**config.mk**
```make
export PLATFORM = ihp-sg13g2
export DESIGN_NAME = xstep_seq
export DESIGN_NICKNAME = d
export VERILOG_FILES = /design/src/rtl/xstep_seq_pkg.sv /design/src/rtl/xstep_seq_tone.sv /design/src/rtl/xstep_seq.sv
export SDC_FILE = /design/constraint.sdc
export NUM_CORES = 1
export LEC_CHECK = 0
export BUFFER_PORTS_ARGS = -buffer_cell sg13g2_buf_2
export CAP_MARGIN = 20
export CORE_AREA = 20 20 226 229
export CTS_CLUSTER_SIZE = 5
export DETAILED_ROUTE_END_ITERATION = 8
export DIE_AREA = 0 0 246 249
export MAX_ROUTING_LAYER = Metal4
export PLACE_DENSITY = 0.74
export SLEW_MARGIN = 5
export SYNTH_ARGS = -nofsm -noshare
export SYNTH_HDL_FRONTEND = slang
export SYNTH_HIERARCHICAL = 1
export SYNTH_SLANG_ARGS = --single-unit
```
**constraint.sdc**
```tcl
create_clock -name clk -period 3.2 [get_ports clk]
set_clock_uncertainty 0.1 [all_clocks]
set_input_delay 0.32 -clock clk [delete_from_list [all_inputs] [get_ports clk]]
set_output_delay 0.32 -clock clk [all_outputs]
set_load 0.01 [all_outputs]
```
**src/rtl/xstep_seq_pkg.sv**
```systemverilog
// Register offsets, CTRL/STATUS bit positions and FSM encoding for the step sequencer.
// Pure definitions: no logic, no latency.
// Shared with controller firmware, so values must stay stable.
package xstep_seq_pkg;

    localparam int SEQ_CTRL   = 0;
    localparam int SEQ_TEMPO  = 1;
    localparam int SEQ_STATUS = 2;
    localparam int SEQ_MASK   = 3;
    localparam int SEQ_FREQ0  = 4;

    localparam int CTRL_RUN  = 0;
    localparam int CTRL_LOOP = 1;
    localparam int CTRL_CLR  = 2;

    localparam int STAT_BUSY = 0;
    localparam int STAT_DONE = 1;
    localparam int STAT_STEP = 8;

    typedef enum logic {
        ST_IDLE = 1'b0,
        ST_PLAY = 1'b1
    } seq_state_t;

endpackage

```
**src/rtl/xstep_seq_tone.sv**
```systemverilog
// Square-wave tone generator: toggles snd_out every half_period clocks while enabled.
// Latency: first toggle half_period cycles after restart or enable.
// No backpressure; restart or disable forces the counter and output to 0.
module xstep_tone #(
    parameter int FREQ_W = 16
) (
    input  logic              clk,
    input  logic              rst,
    input  logic              en,
    input  logic              restart,
    input  logic [FREQ_W-1:0] half_period,
    output logic              snd_out
);

    logic [FREQ_W-1:0] cnt_q;
    logic              wrap;

    // >= rather than == so a shorter half_period written mid-count still wraps
    assign wrap = (cnt_q >= (half_period - FREQ_W'(1)));

    always_ff @(posedge clk or negedge rst) begin
        if (!rst) begin
            cnt_q   <= '0;
            snd_out <= 1'b0;
        end else if (restart || !en) begin
            cnt_q   <= '0;
            snd_out <= 1'b0;
        end else if (wrap) begin
            cnt_q   <= '0;
            snd_out <= ~snd_out;
        end else begin
            cnt_q   <= cnt_q + FREQ_W'(1);
        end
    end

endmodule

```
**src/rtl/xstep_seq.sv**
```systemverilog
// Memory-mapped STEPS-step sequencer: per-step tone, tempo, loop/one-shot, status, LEDs.
// Latency: writes land at the sel&we edge; reads are combinational in the same cycle.
// No backpressure; the bus is always accepted, data_out is 0 unless reading.
module xstep_seq
    import xstep_seq_pkg::*;
#(
    parameter int DATA_W  = 32,
    parameter int ADDR_W  = 4,
    parameter int STEPS   = 8,
    parameter int TEMPO_W = 24,
    parameter int FREQ_W  = 16
) (
    input  logic              clk,
    input  logic              rst,
    input  logic              sel,
    input  logic              we,
    input  logic [ADDR_W-1:0] addr,
    input  logic [DATA_W-1:0] data_in,
    output logic [DATA_W-1:0] data_out,
    output logic              snd_out,
    output logic [STEPS-1:0]  led_out,
    output logic              step_tick
);

    localparam int STEP_W = (STEPS > 1) ? $clog2(STEPS) : 1;
    localparam logic [STEP_W-1:0] LAST_STEP = STEP_W'(STEPS - 1);

    seq_state_t         state_q;
    seq_state_t         state_d;
    logic               loop_q;
    logic               done_q;
    logic               step_tick_q;
    logic [TEMPO_W-1:0] tempo_q;
    logic [TEMPO_W-1:0] tempo_cnt_q;
    logic [TEMPO_W-1:0] tempo_reload;
    logic [STEPS-1:0]   mask_q;
    logic [FREQ_W-1:0]  freq_q [STEPS];
    logic [STEP_W-1:0]  step_q;

    logic               wr_en;
    logic               rd_en;
    logic               ctrl_wr;
    logic               tempo_wr;
    logic               mask_wr;
    logic               status_rd;
    logic               freq_hit;
    logic [ADDR_W-1:0]  freq_idx;
    logic               run_bit;
    logic               clr_bit;
    logic               busy;
    logic               start;
    logic               stop;
    logic               adv;
    logic               last_step;
    logic               one_shot_end;
    logic               tone_en;
    logic [DATA_W-1:0]  rd_dat;

    assign wr_en     = sel & we;
    assign rd_en     = sel & ~we;
    assign ctrl_wr   = wr_en && (addr == ADDR_W'(SEQ_CTRL));
    assign tempo_wr  = wr_en && (addr == ADDR_W'(SEQ_TEMPO));
    assign mask_wr   = wr_en && (addr == ADDR_W'(SEQ_MASK));
    assign status_rd = rd_en && (addr == ADDR_W'(SEQ_STATUS));
    assign freq_idx  = addr - ADDR_W'(SEQ_FREQ0);
    assign freq_hit  = (addr >= ADDR_W'(SEQ_FREQ0)) && (freq_idx < ADDR_W'(STEPS));

    assign run_bit = data_in[CTRL_RUN];
    assign clr_bit = data_in[CTRL_CLR];

    // A RUN=1 write while already playing is not a start: the tempo phase is kept
    assign start        = ctrl_wr && run_bit && (state_q == ST_IDLE);
    assign stop         = ctrl_wr && !run_bit && (state_q == ST_PLAY);
    assign adv          = (state_q == ST_PLAY) && (tempo_cnt_q == '0) && !stop;
    assign last_step    = (step_q == LAST_STEP);
    assign one_shot_end = adv && last_step && !loop_q;

    // TEMPO=0 behaves as TEMPO=1: reload 0 so every cycle advances
    assign tempo_reload = (tempo_q == '0) ? '0 : tempo_q - TEMPO_W'(1);

    always_ff @(posedge clk or negedge rst) begin
        if (!rst) begin
            state_q <= ST_IDLE;
        end else begin
            state_q <= state_d;
        end
    end

    always_comb begin
        state_d = state_q;
        case (state_q)
            ST_IDLE: if (start) state_d = ST_PLAY;
            ST_PLAY: if (stop || one_shot_end) state_d = ST_IDLE;
            default: state_d = ST_IDLE;
        endcase
    end

    always_comb begin
        busy    = (state_q == ST_PLAY);
        led_out = mask_q;
        if (busy) begin
            led_out = STEPS'(1) << step_q;
        end
    end

    always_ff @(posedge clk or negedge rst) begin
        if (!rst) begin
            tempo_q <= '0;
            mask_q  <= '0;
            loop_q  <= 1'b0;
            for (int i = 0; i < STEPS; i++) begin
                freq_q[i] <= '0;
            end
        end else begin
            if (tempo_wr) tempo_q <= data_in[TEMPO_W-1:0];
            if (mask_wr)  mask_q  <= data_in[STEPS-1:0];
            if (ctrl_wr)  loop_q  <= data_in[CTRL_LOOP];
            for (int i = 0; i < STEPS; i++) begin
                if (wr_en && freq_hit && (freq_idx == ADDR_W'(i))) begin
                    freq_q[i] <= data_in[FREQ_W-1:0];
                end
            end
        end
    end

    always_ff @(posedge clk or negedge rst) begin
        if (!rst) begin
            tempo_cnt_q <= '0;
            step_q      <= '0;
            done_q      <= 1'b0;
            step_tick_q <= 1'b0;
        end else begin
            step_tick_q <= adv;

            if (start || adv) begin
                tempo_cnt_q <= tempo_reload;
            end else if (busy && (tempo_cnt_q != '0)) begin
                tempo_cnt_q <= tempo_cnt_q - TEMPO_W'(1);
            end

            if (ctrl_wr && clr_bit) begin
                step_q <= '0;
            end else if (adv && !one_shot_end) begin
                step_q <= last_step ? '0 : step_q + STEP_W'(1);
            end

            // Setting DONE outranks a concurrent STATUS read so the event is never lost
            if (one_shot_end) begin
                done_q <= 1'b1;
            end else if ((ctrl_wr && clr_bit) || status_rd) begin
                done_q <= 1'b0;
            end
        end
    end

    assign step_tick = step_tick_q;
    assign tone_en   = busy && mask_q[step_q] && (freq_q[step_q] != '0);

    xstep_tone #(
        .FREQ_W      (FREQ_W)
    ) u_tone (
        .clk         (clk),
        .rst         (rst),
        .en          (tone_en),
        .restart     (start | adv),
        .half_period (freq_q[step_q]),
        .snd_out     (snd_out)
    );

    always_comb begin
        rd_dat = '0;
        if (addr == ADDR_W'(SEQ_TEMPO)) begin
            rd_dat = DATA_W'(tempo_q);
        end else if (addr == ADDR_W'(SEQ_STATUS)) begin
            rd_dat[STAT_BUSY]            = busy;
            rd_dat[STAT_DONE]            = done_q;
            rd_dat[STAT_STEP +: STEP_W]  = step_q;
        end else if (addr == ADDR_W'(SEQ_MASK)) begin
            rd_dat = DATA_W'(mask_q);
        end else if (freq_hit) begin
            for (int i = 0; i < STEPS; i++) begin
                if (freq_idx == ADDR_W'(i)) rd_dat = DATA_W'(freq_q[i]);
            end
        end
        data_out = rd_en ? rd_dat : '0;
    end

endmodule

```
==> flow_summary.yaml <==
floorplanning:
  initial_core_util_pct: 54.60
  die_w_um: 246
  pin_count: 82
  die_area_um2: 61250
  well_tap_count: 0
  rows: 54
  die_h_um: 249
  core_area_um2: 41930
finish:
  area.growth.synth_to_final_pct: 13.61
  fillers: 2034
  seqCellArea_um2: 10190
  drive_gt1_share_pct: 10.89
  num_antenna_cells: 0
  multi_input_area_um2: 11320
  fin_nets: 1495
synthesis:
  synth_cells: 1300
  synth_xor_area_share_pct: 2.156
  ys_seq_area_share_pct: 44.51
  synth_cell_types: 38
  synthTopCellsByArea: "dfrbpq_1 45%, mux2_1 15%, a22oi_1 4.2%"
  synth_comb_area_leader: "multiplexers"
  synth-warning-count: 4
  ys_top_cells_by_count: "208 x dfrbpq_1, 190 x mux2_1, 88 x a22oi_1"
  synth_mux_area_share_pct: 18.72
  syn_area_um2: 22890
  synth_ff_type: "dfrbpq_1"
  avgSynthCellArea_um2: 17.61
  synth_top_area_share_pct: 44.51
  synth-seq-cells: 208
  synth.most_common_cell: "dfrbpq_1"
  synth-simple-area-share_pct: 18.22
  synth_top_cell_by_area: "dfrbpq_1"
  synth_compound_area_share_pct: 10.33
hold_path:
  hold_path_class: "input pin to register"
critical_path:
  cp_data_required_time_ps: 3290
  cp_top_family: "buffers and inverters"
  crit_chain: "buf_1, mux4_1, nor4_2, buf_1, buf_1, buf_1, a221oi_1, nor4_1, nand4_1, o21ai_1, nor4_1, nor3_2, buf_2, nor2_1"
  worstSetupStartpointType: "register"
  end_kind: "register"
  cp_max_fo: 8
  crit_arrival_ps: 3010
  cp_num_buf_inv: 5
  cp_common_cell: "buf_1"
  slowest_stage: "mux4_1"
  critPathKind: "register to register"
  slowest_delay_ps: 380
timing:
  fin_ws_ps: 280.2
  drv_fanout: 0
  slew_violations: 0
  setup_tns_ps: 0
  finalSetupViolations: 0
  slew_headroom_pct: 79.14
  max_freq_mhz: 342.5
  finalHoldViolations: 0
  rsz0062_at_grt: "no"
  finalCriticalPeriod_ps: 2920
  tightest_slew_ps: 522.9
  min_period_over_period_pct: 91.24
global_route:
  antenna_found_initial: 0
  grt_pass1_wl_um: 78240
  grt.total_usage_pct: 15.21
  grt_pass1_vias: 10700
  grt_overflow: 0
  grt_max_degree: 9
clock_network:
  cts_made_buffers: 51
  clockBufferDepth: 3
  cts_tree: "done"
  clock_sinks: 208
  clock_latency_ps: 310
  clk_pin_slew_ps: 20
  ctsHoldBuffers: 0
  htreeDepth: 3
  ctsRootBufferMaster: "buf_8"
routing:
  avgRoutedWirePerCell_um: 35.11
  drc: 0
  totalWireLength_um: 51260
  ant_nets: 0
  firstDrtPassIters: 5
  dr.first_iter.drc_count: 838
  num_vias: 10670
  via_per_inst: 7.311
placed_design:
  dpl_worst_slack_ps: 233.2
  port_buffers: 65
  place.gp.congestion: 0.6448
  hpwl_um: 38630
power:
  vdd_drop_max_uv: 4214
  leakagePower_nw: 1184
  power_density_nw_per_um2: 351.2
outcome:
  status: "complete, no violations"
job:
  maxCapViolations: 0
[layer usage]
layer	vias to the layer above	track usage (%)	wire, um
Metal2	5044	25.90	24390
Metal4	0	0.2301	2656
Metal5	-	-	0
Metal3	456	18.52	24220
Metal1	5174	-	-
[worst min-delay path: cells and delay by family]
family          cells  cell delay (ps)
simple gates        1               40
buf+inv             1               70
compound gates      1               40
[stage by stage]
step / cells / util [%] / hold slack [ps] / cell area, um2 / power (W)
finish: 1460 / 62.02 / 90.16 / 26010 / 0.009134
global route: 1460 / 62.02 / 66.44 / 26010 / 0.009412
CTS: 1459 / 61.99 / 71.00 / 25990 / 0.009111
detailed placement: 1401 / 56.27 / 193.9 / 23600 / 0.005803
global placement: 1401 / 56.27 / 194.0 / 23600 / 0.005757
floorplan: 1307 / - / 172.4 / 22940 / 0.005420
[what timing repair did]
action,in CTS,in global routing
gates resized for setup,0,1
endpoints found under the setup margin,0,12
setup buffers,0,1
[state kept, by name (all words and copies together), names as in the netlist]
| signal | cells |
|---|---|
| freq_q | 128 |
| tempo_cnt_q | 24 |
| tempo_q | 24 |
| u_tone/cnt_q | 16 |
| mask_q | 8 |
| step_q | 3 |
| busy | 1 |
| done_q | 1 |
| loop_q | 1 |
| step_tick | 1 |
| u_tone/snd_out | 1 |
[final cells by class]
type / count / area share, %
clock inverter: 1 / 0.02790
sequential: 208 / 39.18
timing repair buffer: 222 / 6.941
multi-input combinational: 920 / 43.52
inverter: 44 / 0.9278
clock buffer: 57 / 9.187
tie: 8 / 0.2232
[cells in the final DEF, fill, tap and decap left out, types with 43 or more instances in the layout]
cell type / instances
buf_16: 48
o21ai_1: 67
buf_2: 74
nor2_1: 81
nand2_1: 78
and2_1: 44
buf_1: 141
mux2_1: 190
inv_1: 43
nand3_1: 45
dfrbpq_1: 208
a22oi_1: 88
[path summary, 6_finish.rpt]
| path | from | to | slack (ps) | cells after the start |
|---|---|---|---|---|
| max | step_q[0] | u_tone/cnt_q[1] | 280 | 14 |
| min | data_in[7] | mask_q[7] | 90 | 3 |
| max reg2reg | step_q[0] | u_tone/cnt_q[1] | 280 | 14 |
| min reg2reg | tempo_cnt_q[15] | tempo_cnt_q[15] | 200 | 2 |
| max in group asynchronous | rst | u_tone/cnt_q[10] | 1890 | 5 |
| min in group asynchronous | rst | tempo_cnt_q[19] | 180 | 1 |
[cells by family after synthesis]
family,Yosys count
other cells,1
mux,212
simple gates,449
xor+xnor,34
flops,208
buf+inv,171
compound gates,225
[power by group]
group | internal, W | switching (W)
Combinational | 0.000594 | 0.000632
Clock | 0.00237 | 0.000948
Sequential | 0.00424 | 0.000353
No activity file was read; power rests on OpenSTA's default activity.
